File: src/rtl/alu_pkg.sv
// alu_pkg: shared encodings for the ALU execute unit.
//   - aluop encodings from the main control unit and R-type funct codes
//   - FSM state enum (exposed on the debug port)
//   - internal operation enum produced by alu_op_decode
package alu_pkg;

    localparam logic [2:0] ALUOP_ADD   = 3'b100;
    localparam logic [2:0] ALUOP_SUB   = 3'b111;
    localparam logic [2:0] ALUOP_AND   = 3'b101;
    localparam logic [2:0] ALUOP_OR    = 3'b110;
    localparam logic [2:0] ALUOP_RTYPE = 3'b010;

    localparam logic [5:0] FN_ADD   = 6'b100000;
    localparam logic [5:0] FN_SUB   = 6'b100010;
    localparam logic [5:0] FN_AND   = 6'b100100;
    localparam logic [5:0] FN_OR    = 6'b100101;
    localparam logic [5:0] FN_NOR   = 6'b100111;
    localparam logic [5:0] FN_SLT   = 6'b101010;
    localparam logic [5:0] FN_SLTU  = 6'b101011;
    localparam logic [5:0] FN_SLL   = 6'b000000;
    localparam logic [5:0] FN_SRL   = 6'b000010;
    localparam logic [5:0] FN_SRA   = 6'b000011;
    localparam logic [5:0] FN_MFHI  = 6'b010000;
    localparam logic [5:0] FN_MFLO  = 6'b010010;
    localparam logic [5:0] FN_MULT  = 6'b011000;
    localparam logic [5:0] FN_MULTU = 6'b011001;
    localparam logic [5:0] FN_DIV   = 6'b011010;
    localparam logic [5:0] FN_DIVU  = 6'b011011;

    typedef enum logic [1:0] {ST_IDLE, ST_MUL, ST_DIV, ST_FIN} alu_state_t;

    typedef enum logic [4:0] {
        OP_ADD, OP_SUB, OP_AND, OP_OR, OP_NOR, OP_SLT, OP_SLTU,
        OP_SLL, OP_SRL, OP_SRA, OP_MFHI, OP_MFLO,
        OP_MUL, OP_MULU, OP_DIV, OP_DIVU, OP_ILL
    } alu_op_t;

    function automatic logic op_is_mul(input alu_op_t op);
        return (op == OP_MUL) || (op == OP_MULU);
    endfunction

    function automatic logic op_is_div(input alu_op_t op);
        return (op == OP_DIV) || (op == OP_DIVU);
    endfunction

endpackage

File: src/rtl/alu_exec_unit_if.sv
// alu_exec_unit_if: operand/result bundle of the ALU execute unit.
// Handshake: a transfer happens on a rising clock edge where valid and
// ready are both 1. The producer holds valid and its payload stable until
// that edge; ready may change freely and never depends on valid of the
// same channel combinationally in a way that creates a loop.
//   master: issuer (ID/EX side) and result consumer (writeback side)
//   slave : the execute unit
// dbg_state exposes the unit's FSM state for observation.
interface alu_exec_unit_if
    import alu_pkg::*;
#(
    parameter int WIDTH = 32,
    parameter int SHW   = $clog2(WIDTH)
);
    logic             in_valid;
    logic             in_ready;
    logic [2:0]       aluop;
    logic [5:0]       funct;
    logic [WIDTH-1:0] opa;
    logic [WIDTH-1:0] opb;
    logic [SHW-1:0]   shamt;
    logic             out_valid;
    logic             out_ready;
    logic [WIDTH-1:0] result;
    logic             zero;
    logic             illegal;
    logic             div_zero;
    logic             busy;
    alu_state_t       dbg_state;

    modport master (
        output in_valid, aluop, funct, opa, opb, shamt, out_ready,
        input  in_ready, out_valid, result, zero, illegal, div_zero, busy, dbg_state
    );

    modport slave (
        input  in_valid, aluop, funct, opa, opb, shamt, out_ready,
        output in_ready, out_valid, result, zero, illegal, div_zero, busy, dbg_state
    );
endinterface

File: src/rtl/alu_op_decode.sv
// alu_op_decode: combinational translation of aluop/funct into the
// internal operation enum.
//   aluop, funct : from main control / instruction
//   op           : internal operation (OP_ILL for undefined codes)
//   illegal      : 1 when the code is undefined
module alu_op_decode
    import alu_pkg::*;
(
    input  logic [2:0] aluop,
    input  logic [5:0] funct,
    output alu_op_t    op,
    output logic       illegal
);
    always_comb begin
        op = OP_ILL;
        unique case (aluop)
            ALUOP_ADD: op = OP_ADD;
            ALUOP_SUB: op = OP_SUB;
            ALUOP_AND: op = OP_AND;
            ALUOP_OR:  op = OP_OR;
            ALUOP_RTYPE: begin
                case (funct)
                    FN_ADD:   op = OP_ADD;
                    FN_SUB:   op = OP_SUB;
                    FN_AND:   op = OP_AND;
                    FN_OR:    op = OP_OR;
                    FN_NOR:   op = OP_NOR;
                    FN_SLT:   op = OP_SLT;
                    FN_SLTU:  op = OP_SLTU;
                    FN_SLL:   op = OP_SLL;
                    FN_SRL:   op = OP_SRL;
                    FN_SRA:   op = OP_SRA;
                    FN_MFHI:  op = OP_MFHI;
                    FN_MFLO:  op = OP_MFLO;
                    FN_MULT:  op = OP_MUL;
                    FN_MULTU: op = OP_MULU;
                    FN_DIV:   op = OP_DIV;
                    FN_DIVU:  op = OP_DIVU;
                    default:  op = OP_ILL;
                endcase
            end
            default: op = OP_ILL;
        endcase
    end

    assign illegal = (op == OP_ILL);
endmodule

File: src/rtl/alu_exec_unit.sv
// alu_exec_unit: decodes aluop/funct and executes in one registered unit.
// Single-cycle ops produce a result one cycle after accept. mult/multu/
// div/divu iterate one bit per cycle on operand magnitudes (shift-add /
// restoring), then a FIN cycle applies sign correction and writes HI/LO.
//   clk, reset : clock, asynchronous active-high reset
//   bus        : operand/result handshake bundle (slave side)
module alu_exec_unit
    import alu_pkg::*;
#(
    parameter int WIDTH = 32,
    parameter int SHW   = $clog2(WIDTH)
)(
    input  logic              clk,
    input  logic              reset,
    alu_exec_unit_if.slave    bus
);
    localparam int AW = 2*WIDTH + 1;

    alu_state_t       state;
    logic [WIDTH-1:0] hi, lo, result_q;
    logic             out_valid_q, zero_q, illegal_q, div_zero_q;
    logic [AW-1:0]    acc;        // mul: {partial(W+1), multiplier}; div: {rem(W+1), quotient}
    logic [WIDTH-1:0] b_q;        // multiplicand / divisor magnitude
    logic [SHW-1:0]   count;
    logic             neg_q, neg_r;

    alu_op_t op;
    logic    dec_illegal;

    alu_op_decode u_dec (.aluop(bus.aluop), .funct(bus.funct), .op(op), .illegal(dec_illegal));

    logic in_ready, accept, multi, dz;
    assign in_ready = (state == ST_IDLE) && (!out_valid_q || bus.out_ready);
    assign accept   = bus.in_valid && in_ready;
    assign dz       = op_is_div(op) && (bus.opb == '0);
    assign multi    = op_is_mul(op) || (op_is_div(op) && !dz);

    // Single-cycle result
    logic [WIDTH-1:0] sc_result;
    always_comb begin
        sc_result = '0;
        case (op)
            OP_ADD:  sc_result = bus.opa + bus.opb;
            OP_SUB:  sc_result = bus.opa - bus.opb;
            OP_AND:  sc_result = bus.opa & bus.opb;
            OP_OR:   sc_result = bus.opa | bus.opb;
            OP_NOR:  sc_result = ~(bus.opa | bus.opb);
            OP_SLT:  sc_result[0] = $signed(bus.opa) < $signed(bus.opb);
            OP_SLTU: sc_result[0] = bus.opa < bus.opb;
            OP_SLL:  sc_result = bus.opb << bus.shamt;
            OP_SRL:  sc_result = bus.opb >> bus.shamt;
            OP_SRA:  sc_result = $signed(bus.opb) >>> bus.shamt;
            OP_MFHI: sc_result = hi;
            OP_MFLO: sc_result = lo;
            OP_DIV, OP_DIVU: sc_result = '1;  // only reached with a zero divisor
            default: sc_result = '0;
        endcase
    end

    // Operand magnitudes taken at accept; signed ops only
    logic             sgn_op;
    logic [WIDTH-1:0] a_mag, b_mag;
    assign sgn_op = (op == OP_MUL) || (op == OP_DIV);
    assign a_mag  = (sgn_op && bus.opa[WIDTH-1]) ? -bus.opa : bus.opa;
    assign b_mag  = (sgn_op && bus.opb[WIDTH-1]) ? -bus.opb : bus.opb;

    // One iteration of each algorithm
    logic [WIDTH:0]  mul_sum, div_shift, div_diff;
    logic [AW-1:0]   mul_next, div_next;
    always_comb begin
        mul_sum   = acc[0] ? (acc[AW-1:WIDTH] + {1'b0, b_q}) : acc[AW-1:WIDTH];
        mul_next  = {1'b0, mul_sum, acc[WIDTH-1:1]};
        div_shift = {acc[2*WIDTH-1:WIDTH], acc[WIDTH-1]};
        div_diff  = div_shift - {1'b0, b_q};
        div_next  = div_diff[WIDTH] ? {div_shift, acc[WIDTH-2:0], 1'b0}
                                    : {div_diff,  acc[WIDTH-2:0], 1'b1};
    end

    // Sign correction for FIN
    logic [2*WIDTH-1:0] prod_fix;
    logic [WIDTH-1:0]   quo_fix, rem_fix;
    always_comb begin
        prod_fix = neg_q ? -acc[2*WIDTH-1:0] : acc[2*WIDTH-1:0];
        quo_fix  = neg_q ? -acc[WIDTH-1:0] : acc[WIDTH-1:0];
        rem_fix  = neg_r ? -acc[2*WIDTH-1:WIDTH] : acc[2*WIDTH-1:WIDTH];
    end

    logic fin_div;  // FIN came from DIV rather than MUL

    always_ff @(posedge clk or posedge reset) begin
        if (reset) begin
            state       <= ST_IDLE;
            hi          <= '0;
            lo          <= '0;
            result_q    <= '0;
            out_valid_q <= 1'b0;
            zero_q      <= 1'b0;
            illegal_q   <= 1'b0;
            div_zero_q  <= 1'b0;
            acc         <= '0;
            b_q         <= '0;
            count       <= '0;
            neg_q       <= 1'b0;
            neg_r       <= 1'b0;
            fin_div     <= 1'b0;
        end else begin
            if (out_valid_q && bus.out_ready)
                out_valid_q <= 1'b0;
            case (state)
                ST_IDLE: begin
                    if (accept) begin
                        if (multi) begin
                            state   <= op_is_mul(op) ? ST_MUL : ST_DIV;
                            acc     <= {{(WIDTH+1){1'b0}}, a_mag};
                            b_q     <= b_mag;
                            count   <= SHW'(WIDTH-1);
                            neg_q   <= sgn_op && (bus.opa[WIDTH-1] ^ bus.opb[WIDTH-1]);
                            neg_r   <= sgn_op && bus.opa[WIDTH-1];
                            fin_div <= op_is_div(op);
                        end else begin
                            result_q    <= sc_result;
                            zero_q      <= (sc_result == '0);
                            illegal_q   <= dec_illegal;
                            div_zero_q  <= dz;
                            out_valid_q <= 1'b1;
                            if (dz) begin
                                lo <= '1;
                                hi <= bus.opa;
                            end
                        end
                    end
                end
                ST_MUL, ST_DIV: begin
                    acc <= (state == ST_MUL) ? mul_next : div_next;
                    if (count == '0)
                        state <= ST_FIN;
                    else
                        count <= count - SHW'(1);
                end
                ST_FIN: begin
                    if (fin_div) begin
                        hi       <= rem_fix;
                        lo       <= quo_fix;
                        result_q <= quo_fix;
                        zero_q   <= (quo_fix == '0);
                    end else begin
                        hi       <= prod_fix[2*WIDTH-1:WIDTH];
                        lo       <= prod_fix[WIDTH-1:0];
                        result_q <= prod_fix[WIDTH-1:0];
                        zero_q   <= (prod_fix[WIDTH-1:0] == '0);
                    end
                    illegal_q   <= 1'b0;
                    div_zero_q  <= 1'b0;
                    out_valid_q <= 1'b1;
                    state       <= ST_IDLE;
                end
                default: state <= ST_IDLE;
            endcase
        end
    end

    assign bus.in_ready  = in_ready;
    assign bus.out_valid = out_valid_q;
    assign bus.result    = result_q;
    assign bus.zero      = zero_q;
    assign bus.illegal   = illegal_q;
    assign bus.div_zero  = div_zero_q;
    assign bus.busy      = (state != ST_IDLE);
    assign bus.dbg_state = state;
endmodule

File: src/flat_wrapper.sv
// flat-port wrapper written by rule: the top's interface ports become plain ports
module alu_exec_unit_flat import alu_pkg::*;
#(
    parameter int WIDTH = 32,
    parameter int SHW   = $clog2(WIDTH)
)
  (clk, reset, bus_in_valid, bus_aluop, bus_funct, bus_opa, bus_opb, bus_shamt, bus_out_ready, bus_in_ready, bus_out_valid, bus_result, bus_zero, bus_illegal, bus_div_zero, bus_busy, bus_dbg_state);
  alu_exec_unit_if #(.WIDTH(WIDTH), .SHW(SHW)) bus_i ();
  input  logic clk;
  input  logic reset;
  input wire logic [$bits(bus_i.in_valid)-1:0] bus_in_valid;
  input wire logic [$bits(bus_i.aluop)-1:0] bus_aluop;
  input wire logic [$bits(bus_i.funct)-1:0] bus_funct;
  input wire logic [$bits(bus_i.opa)-1:0] bus_opa;
  input wire logic [$bits(bus_i.opb)-1:0] bus_opb;
  input wire logic [$bits(bus_i.shamt)-1:0] bus_shamt;
  input wire logic [$bits(bus_i.out_ready)-1:0] bus_out_ready;
  output wire logic [$bits(bus_i.in_ready)-1:0] bus_in_ready;
  output wire logic [$bits(bus_i.out_valid)-1:0] bus_out_valid;
  output wire logic [$bits(bus_i.result)-1:0] bus_result;
  output wire logic [$bits(bus_i.zero)-1:0] bus_zero;
  output wire logic [$bits(bus_i.illegal)-1:0] bus_illegal;
  output wire logic [$bits(bus_i.div_zero)-1:0] bus_div_zero;
  output wire logic [$bits(bus_i.busy)-1:0] bus_busy;
  output wire logic [$bits(bus_i.dbg_state)-1:0] bus_dbg_state;
  assign bus_i.in_valid = bus_in_valid;
  assign bus_i.aluop = bus_aluop;
  assign bus_i.funct = bus_funct;
  assign bus_i.opa = bus_opa;
  assign bus_i.opb = bus_opb;
  assign bus_i.shamt = bus_shamt;
  assign bus_i.out_ready = bus_out_ready;
  assign bus_in_ready = bus_i.in_ready;
  assign bus_out_valid = bus_i.out_valid;
  assign bus_result = bus_i.result;
  assign bus_zero = bus_i.zero;
  assign bus_illegal = bus_i.illegal;
  assign bus_div_zero = bus_i.div_zero;
  assign bus_busy = bus_i.busy;
  assign bus_dbg_state = bus_i.dbg_state;
  alu_exec_unit #(.WIDTH(WIDTH), .SHW(SHW)) u_core (.clk(clk), .reset(reset), .bus(bus_i));
endmodule
File: config.mk
export PLATFORM = ihp-sg13g2
export DESIGN_NAME = alu_exec_unit_flat
export DESIGN_NICKNAME = d
export VERILOG_FILES = /design/src/rtl/alu_pkg.sv /design/src/rtl/alu_exec_unit_if.sv /design/src/rtl/alu_op_decode.sv /design/src/rtl/alu_exec_unit.sv /design/src/flat_wrapper.sv
export SDC_FILE = /design/constraint.sdc
export NUM_CORES = 1
export LEC_CHECK = 0
export ABC_AREA = 1
export BUFFER_PORTS_ARGS = -buffer_cell sg13g2_buf_2
export CAP_MARGIN = 20
export CORE_ASPECT_RATIO = 2
export CORE_MARGIN = 24
export CORE_UTILIZATION = 50
export CTS_CLUSTER_SIZE = 4
export DETAILED_ROUTE_END_ITERATION = 10
export PLACE_DENSITY = 0.67
export SLEW_MARGIN = 20
export SYNTH_ARGS = -nofsm -noshare
export SYNTH_HDL_FRONTEND = slang
export SYNTH_SLANG_ARGS = --single-unit
File: constraint.sdc
create_clock -name clk -period 8 [get_ports clk]
set_input_delay 1.6 -clock clk [delete_from_list [all_inputs] [get_ports clk]]
set_output_delay 1.6 -clock clk [all_outputs]
set_load 0.02 [all_outputs]
==> results of run 1 <==
## metal layers
| layer | vias up | global-route usage (%) | part of all wire [%] |
|---|---|---|---|
| Metal1 | 13400 | - | - |
| Metal2 | 13300 | 43.3 | 46 |
| Metal3 | 2519 | 17.2 | 32 |
| Metal4 | 83 | 5.72 | 21 |
| Metal5 | - | 0 | 0.23 |
## power groups by stage
stage	clock network [mW]	registers [mW]	logic, mW
after floorplan	0	2.17	1.83
after global placement	0	2.29	2.41
after detailed placement	0	2.30	2.43
after CTS	1.64	2.29	2.44
after global routing	1.68	2.33	2.73
final	1.65	2.29	2.47
## layout by cell type, fill, tap and decap left out
| master | netlist | layout |
|---|---|---|
| sg13g2_a21o_1 | 60 | 60 |
| sg13g2_a21oi_1 | 373 | 373 |
| sg13g2_a21oi_2 | 4 | 4 |
| sg13g2_a221oi_1 | 23 | 23 |
| sg13g2_a22oi_1 | 153 | 153 |
| sg13g2_and2_1 | 13 | 13 |
| sg13g2_and3_1 | 7 | 7 |
| sg13g2_and4_1 | 1 | 1 |
| sg13g2_buf_1 | 246 | 277 |
| sg13g2_buf_16 | 1 | 65 |
| sg13g2_buf_2 | 64 | 121 |
| sg13g2_dfrbpq_1 | 207 | 207 |
| sg13g2_inv_1 | 444 | 445 |
| sg13g2_inv_2 | 10 | 10 |
| sg13g2_mux2_1 | 30 | 30 |
| sg13g2_nand2_1 | 853 | 853 |
| sg13g2_nand2_2 | 20 | 20 |
| sg13g2_nand2b_1 | 93 | 93 |
| sg13g2_nand2b_2 | 1 | 1 |
| sg13g2_nand3_1 | 277 | 277 |
| sg13g2_nand3b_1 | 47 | 47 |
| sg13g2_nand4_1 | 28 | 28 |
| sg13g2_nor2_1 | 369 | 369 |
| sg13g2_nor2_2 | 31 | 31 |
| sg13g2_nor2b_1 | 37 | 37 |
| sg13g2_nor2b_2 | 1 | 1 |
| sg13g2_nor3_1 | 43 | 43 |
| sg13g2_nor3_2 | 1 | 1 |
| sg13g2_nor4_1 | 14 | 14 |
| sg13g2_o21ai_1 | 373 | 373 |
| sg13g2_or2_1 | 3 | 3 |
| sg13g2_or3_1 | 1 | 1 |
| sg13g2_or4_1 | 1 | 1 |
| sg13g2_xnor2_1 | 86 | 86 |
| sg13g2_xor2_1 | 21 | 21 |
## sequential cells by signal, indices dropped and copies added (netlist names)
signal,count
u_core.acc,65
u_core.b_q,32
u_core.bus.dbg_state,2
u_core.bus.div_zero,1
u_core.bus.illegal,1
u_core.bus.out_valid,1
u_core.bus.result,32
u_core.bus.zero,1
u_core.count,5
u_core.fin_div,1
u_core.hi,32
u_core.lo,32
u_core.neg_q,1
u_core.neg_r,1
## critical path, delay by kind of cell
family	cells	cell delay, ns
AOI/OAI and AO/OA	2	0.17
buffers and inverters	12	1.22
and+or+nand+nor	29	3.33
## final cells by class
class                   count  share of cell area, %
clock inverters             1                 0.0120
inverters                 454                   5.50
clock buffers              65                   6.51
multi-input cells        2964                   58.7
repair buffers            398                   6.87
flip-flops and latches    207                   22.4
## per-stage QoR
step                utilization (%)  hold WS [ns]
floorplan                         -         0.268
global placement               51.1         0.277
detailed placement             51.1         0.282
CTS                            54.7         0.289
global route                   54.7         0.309
finish                         54.7         0.285
## final timing paths
| check | startpoint | to | slack [ns] | cells past startpoint |
|---|---|---|---|---|
| worst max-delay path | bus_opb[1] | u_core.acc[18] | 1.84 | 43 |
| worst min-delay path | u_core.bus.result[19] | u_core.bus.result[19] | 0.28 | 2 |
| worst max register to register | u_core.acc[1] | u_core.hi[20] | 3.35 | 38 |
| worst min register to register | u_core.bus.result[19] | u_core.bus.result[19] | 0.28 | 2 |
| max in group asynchronous | reset | u_core.b_q[23] | 5.09 | 7 |
| min in group asynchronous | reset | u_core.bus.dbg_state[1] | 1.62 | 2 |
## cell families after synthesis
group | count (synthesis) | share of synthesized area (%)
XOR/XNOR | 107 | 3.70
buffers and inverters | 789 | 12.6
flip-flops | 207 | 24.1
multiplexers | 30 | 1.30
AND/OR/NAND/NOR | 1841 | 35.4
AO/OA/AOI/OAI | 986 | 22.8
==> flow_metrics.py, run 1 <==
metrics = {
    "critical_path": {
        "critical_path.slowest_cell": "sg13g2_nand4_1",
        "crit_path_start_kind": "input port",
        "crit_path_max_fanout": 8,
        "slowest_stage_delay_on_critical_path_ns": 0.28,
        "timing.setup.critical_path_class": "in2reg",
        "path_common_cell": "sg13g2_nor2_1",
        "cp_data_required_time_ns": 8.17,
        "data_arrival_at_the_endpoint_of_the_critical_path_ns": 6.32,
        "crit_path_end_kind": "flip-flop",
    },
    "clock_tree": {
        "tritoncts": "done",
        "cts_resized": 0,
        "clock_sinks": 207,
        "cts.clk_slew.worst_paths_ns": 0.02,
        "cts_max_path_buffers": 3,
        "number_of_h_tree_levels": 3,
        "cts_buffers": 61,
        "clock_latency_reported_for_the_late_side_of_the_worst_skew_pair_ns": 0.30,
        "clockRootBuffer": "sg13g2_buf_16",
        "hold_buffers": 0,
        "cts.repair_timing.setup_buffer_count": 0,
    },
    "grt": {
        "number_of_global_route_vias_before_repair": 25100,
        "grt_antenna_before_repair": 0,
        "grt_util_all_layers_pct": 15.7,
        "first_pass_grt_wire_length_um": 200000,
        "grt_max_degree": 9,
        "globalRoute.totalOverflow": 0,
    },
    "layout": {
        "insertedDiodeCount": 0,
        "filler_cell_count": 5223,
        "multiInputGateArea_sq_mm": 0.0266,
        "instances_no_fill": 4089,
        "design.final.nets": 4168,
        "register_area_sq_mm": 0.0101,
        "area.growth.synth_to_final_pct": 7.75,
        "design_area_sq_mm": 0.0453,
        "layout-drive-gt1-share_pct": 6.21,
    },
    "synthesis": {
        "synth-main-ff-cell": "sg13g2_dfrbpq_1",
        "synthesis.area_per_instance_sq_um": 10.6,
        "yosys_register_bits": 207,
        "synth_fp_nets": 4042,
        "yosysMostFrequentCell": "sg13g2_nand2_1",
        "synth_sequential_area_ratio_pct": 24.1,
        "synth_warnings": 1,
        "post_synth_main_area_contributors": "sg13g2_dfrbpq_1, sg13g2_nand2_1, sg13g2_a21oi_1",
        "netlist_instances": 3960,
        "synthDistinctLibCells": 37,
        "synth_top_area_cell": "sg13g2_dfrbpq_1",
        "netlist_area_sq_mm": 0.0420,
        "yosys-top-cells-count": "sg13g2_nand2_1, sg13g2_inv_1, sg13g2_a21oi_1, sg13g2_o21ai_1, sg13g2_nor2_1",
        "yosys.area.top_type_share_pct": 24.1,
    },
    "route": {
        "detailroute.via_count": 29300,
        "metal4_length_um": 30400,
        "routedWlPerCell_um": 34.6,
        "post_drt_via_cell_ratio": 7.17,
        "metal2Wirelength_um": 65200,
        "final_antenna_net_count": 0,
        "detail_route.iter0.violations": 3444,
        "drt-total-wl_um": 141000,
        "post-route-drc-count": 0,
        "drt_pre_antenna_iters": 5,
        "dr_wl_metal3_um": 45600,
    },
    "worst_hold_path": {
        "min-delay-path-class": "reg2reg",
    },
    "floorplan": {
        "floorplan.die.height_um": 458,
        "fp.dieArea_sq_mm": 0.116,
        "tapcell.inserted": 0,
        "die_x_um": 253,
        "ios": 122,
        "core_region_area_sq_mm": 0.0827,
        "std_cell_rows": 107,
        "start_util_pct": 50.8,
    },
    "pwr": {
        "seq_power_share_pct": 35.8,
        "net-switching-power_mw": 2.38,
        "power.total_mw": 6.41,
        "pwr_dens_mw_per_mm2": 142,
        "comb_power_share_pct": 38.6,
        "p_sw_share_pct": 37.2,
        "ir_drop_uv": 4210,
        "leakage_nw": 2490,
        "total_internal_power_mw": 4.02,
        "portion_of_total_power_attributed_to_the_clock_network_pct": 25.7,
    },
    "timing": {
        "timing.slew.headroom_pct": 78.2,
        "rsz_0062_raised_after_global_routing": "false",
        "tns_ns": 0,
        "finalHoldViolations": 0,
        "max_slew_violation_total_from_the_final_report": 0,
        "final.setup_skew_ns": 0.0189,
        "max_clock_freq_mhz": 162,
        "post-route-worst-setup-slack_ns": 1.84,
        "finalCritPeriodShare_pct": 77.0,
        "period_needed_ns": 6.16,
        "drv_fanout": 0,
        "timing_worst_slew_pin_value_ns": 0.546,
        "report.final.setup_viol": 0,
    },
    "place": {
        "final_gp_congestion": 0.653,
        "dp_hpwl_um": 121000,
        "place_ws_ns": 1.60,
        "number_of_buffers_added_on_ports": 121,
        "placed_cells": 4023,
        "dpl-instance-area_sq_mm": 0.0423,
    },
    "outcome": {
        "run_status": "completed",
    },
    "job": {
        "drv_cap": 0,
    },
}
Note: power is estimated with default switching activity, not from simulation.
==> inputs of run 2 (changes only) <==
Settings changed: ABC_AREA 1 to 0.
Clock period 8 ns to 6.1 ns, I/O delays scaled along.
==> run 2 against run 1 <==
Count of clock-buffer cells in the layout unchanged. Synthesized area is 6.1% higher. Die area grew 5.2%. Sequential share of layout area is 0.99 points lower. Critical path depth down 22. Largest power group unchanged. Highest routed layer unchanged.
==> flow_metrics.py, run 2 <==
metrics = {
    "clock_tree": {
        "hold_buffers": 0,
        "cts.clk_slew.worst_paths_ns": 0.02,
        "cts_resized": 0,
        "cts_max_path_buffers": 3,
        "clock_sinks": 207,
        "clock_latency_reported_for_the_late_side_of_the_worst_skew_pair_ns": 0.28,
        "cts_buffers": 61,
        "cts.repair_timing.setup_buffer_count": 0,
        "clockRootBuffer": "sg13g2_buf_16",
        "tritoncts": "done",
        "number_of_h_tree_levels": 3,
    },
    "layout": {
        "number_of_flip_flops_in_the_largest_register": 65,
        "most_frequent_cells_in_the_layout": "sg13g2_o21ai_1, sg13g2_buf_1, sg13g2_nand2_1, sg13g2_nor2_1, sg13g2_a21oi_1",
        "insertedDiodeCount": 0,
        "largest-register": "u_core.acc",
        "area.growth.synth_to_final_pct": 6.23,
        "design.final.nets": 3786,
        "layout-drive-gt1-share_pct": 5.77,
        "filler_cell_count": 5228,
        "final_common_cell": "sg13g2_o21ai_1",
    },
    "timing": {
        "timing_worst_slew_pin_value_ns": 0.816,
        "tns_ns": 0,
        "timing.slew.headroom_pct": 67.5,
        "finalCritPeriodShare_pct": 80.3,
        "max_clock_freq_mhz": 204,
        "rsz_0062_raised_after_global_routing": "false",
        "final.setup_skew_ns": 0.0102,
        "finalHoldViolations": 0,
        "report.final.setup_viol": 0,
        "final.hold.worst_slack_ns": 0.300,
        "drv_fanout": 0,
        "period_needed_ns": 4.90,
        "max_slew_violation_total_from_the_final_report": 0,
    },
    "floorplan": {
        "fp.dieArea_sq_mm": 0.122,
        "ios": 122,
        "start_util_pct": 50.4,
        "core_region_area_sq_mm": 0.0884,
        "std_cell_rows": 111,
        "floorplan.die.height_um": 470,
        "tapcell.inserted": 0,
        "die_x_um": 259,
    },
    "route": {
        "drt_pre_antenna_iters": 5,
        "final_antenna_net_count": 0,
        "post_drt_via_cell_ratio": 7.85,
        "routedWlPerCell_um": 37.7,
        "detailroute.via_count": 29100,
        "post-route-drc-count": 0,
        "drt-total-wl_um": 140000,
        "detail_route.iter0.violations": 3506,
    },
    "critical_path": {
        "delay_heaviest_family_cp": "simple AND/OR/NAND/NOR gates",
        "setup.worst_path.start": "bus_opb[0]",
        "reg2regPathDepth": 18,
        "timing.setup.critical_path_class": "in2reg",
        "worst_r2r_endpoint": "u_core.hi[25]",
        "critical_path.slowest_cell": "sg13g2_nand4_1",
        "rrSetupSlack_ns": 1.75,
        "path_common_cell": "sg13g2_buf_1",
        "crit_path_end_kind": "flip-flop",
        "reg2reg_from": "u_core.acc[0]",
        "crit_path_start_kind": "input port",
        "critical_path_buf_inv_count": 6,
        "worstPathCellList": "buf_2, nor4_2, and4_1, nand4_1, nor4_2, nand4_1, nand2b_2, nand2b_2, nand3b_1, nor3_2, nand4_1, nor3_2, nand3_1, and3_2, buf_1, buf_1, buf_1, buf_1, buf_1, nor2_1, a21oi_1",
        "data_arrival_at_the_endpoint_of_the_critical_path_ns": 5.05,
        "cp_data_required_time_ns": 6.25,
        "slowest_stage_delay_on_critical_path_ns": 0.30,
        "crit_path_max_fanout": 8,
    },
    "worst_hold_path": {
        "min_to": "u_core.count[1]",
        "hold_path_startpoint": "u_core.count[1]",
        "min-delay-path-class": "reg2reg",
        "worst_hold_path.num_cells": 1,
    },
    "synthesis": {
        "yosys.area.top_type_share_pct": 22.8,
        "netlist_area_sq_mm": 0.0446,
        "synth_fp_nets": 3679,
        "post_synth_main_area_contributors": "sg13g2_dfrbpq_1, sg13g2_o21ai_1, sg13g2_xnor2_1",
        "synth_warnings": 1,
        "synth_top_area_cell": "sg13g2_dfrbpq_1",
        "yosys_register_bits": 207,
        "netlist_instances": 3597,
        "synth-main-ff-cell": "sg13g2_dfrbpq_1",
        "yosysMostFrequentCell": "sg13g2_o21ai_1",
        "synth_sequential_area_ratio_pct": 22.8,
        "synthDistinctLibCells": 39,
        "synthesis.area_per_instance_sq_um": 12.4,
        "yosys-top-cells-count": "sg13g2_o21ai_1, sg13g2_nand2_1, sg13g2_buf_1",
    },
    "grt": {
        "grt_max_degree": 9,
        "number_of_global_route_vias_before_repair": 25600,
        "first_pass_grt_wire_length_um": 202000,
        "grt_antenna_before_repair": 0,
        "globalRoute.totalOverflow": 0,
        "grt_util_all_layers_pct": 14.8,
    },
    "pwr": {
        "ir_drop_uv": 5860,
        "leakage_nw": 2810,
        "pwr_dens_mw_per_mm2": 150,
    },
    "place": {
        "dp_hpwl_um": 117000,
        "final_gp_congestion": 0.733,
        "number_of_buffers_added_on_ports": 121,
    },
    "job": {
        "drv_cap": 0,
    },
    "outcome": {
        "run_status": "completed",
    },
}
==> run 2: cell count changes after synthesis, moves of 46 or more <==
cell / previous run / this run
sg13g2_nand2_1: 853 / 370
sg13g2_inv_1: 444 / 124
sg13g2_nand3_1: 277 / 80
sg13g2_xnor2_1: 86 / 231
sg13g2_mux2_1: 30 / 127
sg13g2_a21oi_1: 373 / 279
sg13g2_a221oi_1: 23 / 104
sg13g2_buf_1: 246 / 325
sg13g2_nor2b_1: 37 / 100
sg13g2_and2_1: 13 / 71
sg13g2_nor2_1: 369 / 320
sg13g2_xor2_1: 21 / 69
sg13g2_nor3_1: 43 / 89
==> run 2: final cells by class <==
cell class / instances / area (sq um) / share of cell area (%)
Multi-Input combinational cell: 2790 / 29600 / 62.5
Sequential cell: 207 / 10100 / 21.4
Timing Repair Buffer: 518 / 3990 / 8.42
Clock buffer: 65 / 2950 / 6.23
Inverter: 126 / 689 / 1.46
Clock inverter: 1 / 5.44 / 0.0115
==> run 2: metal layers <==
metal | global-route usage, % | part of all wire, % | wire length [um] | up-vias
Metal1 | - | - | - | 12800
Metal2 | 39.9 | 48 | 67700 | 13700
Metal3 | 17.4 | 34 | 48200 | 2508
Metal4 | 4.28 | 17 | 23800 | 63
Metal5 | 0 | 0.19 | 269 | -
==> run 2: kinds of logic after synthesis <==
family | Yosys count | synth area share, %
buffers and inverters | 600 | 10.9
DFF | 207 | 22.8
and+or+nand+nor | 1335 | 25.8
AOI/OAI and AO/OA | 990 | 22.4
xor gates and xnor gates | 300 | 9.77
muxes | 165 | 8.42
==> run 2: worst max path at each step <==
stage | end | depth (start not counted)
finish | u_core.b_q[4] | 21
floorplan | u_core.acc[0] | 1
CTS | u_core.b_q[4] | 21
detailed placement | u_core.b_q[6] | 20
global route | u_core.b_q[3] | 21
global placement | u_core.bus.zero | 18
==> run 2: stage by stage <==
step	power, mW	cell area (sq um)	utilization, %	setup slack [ns]	cells
2_1_floorplan	4.32	44600	-	1.16	3597
3_3_place_gp	4.82	44400	50.2	1.12	3641
3_5_place_dp	4.89	44400	50.2	1.02	3641
4_1_cts	7.03	47400	53.6	1.35	3707
5_1_grt	7.39	47400	53.6	1.07	3707
6_report	7.09	47400	53.6	1.20	3707
==> run 2: power by group <==
| group | internal [mW] | switching, mW |
|---|---|---|
| Clock | 1.54 | 0.605 |
| Combinational | 0.957 | 1.53 |
| Sequential | 2.22 | 0.238 |
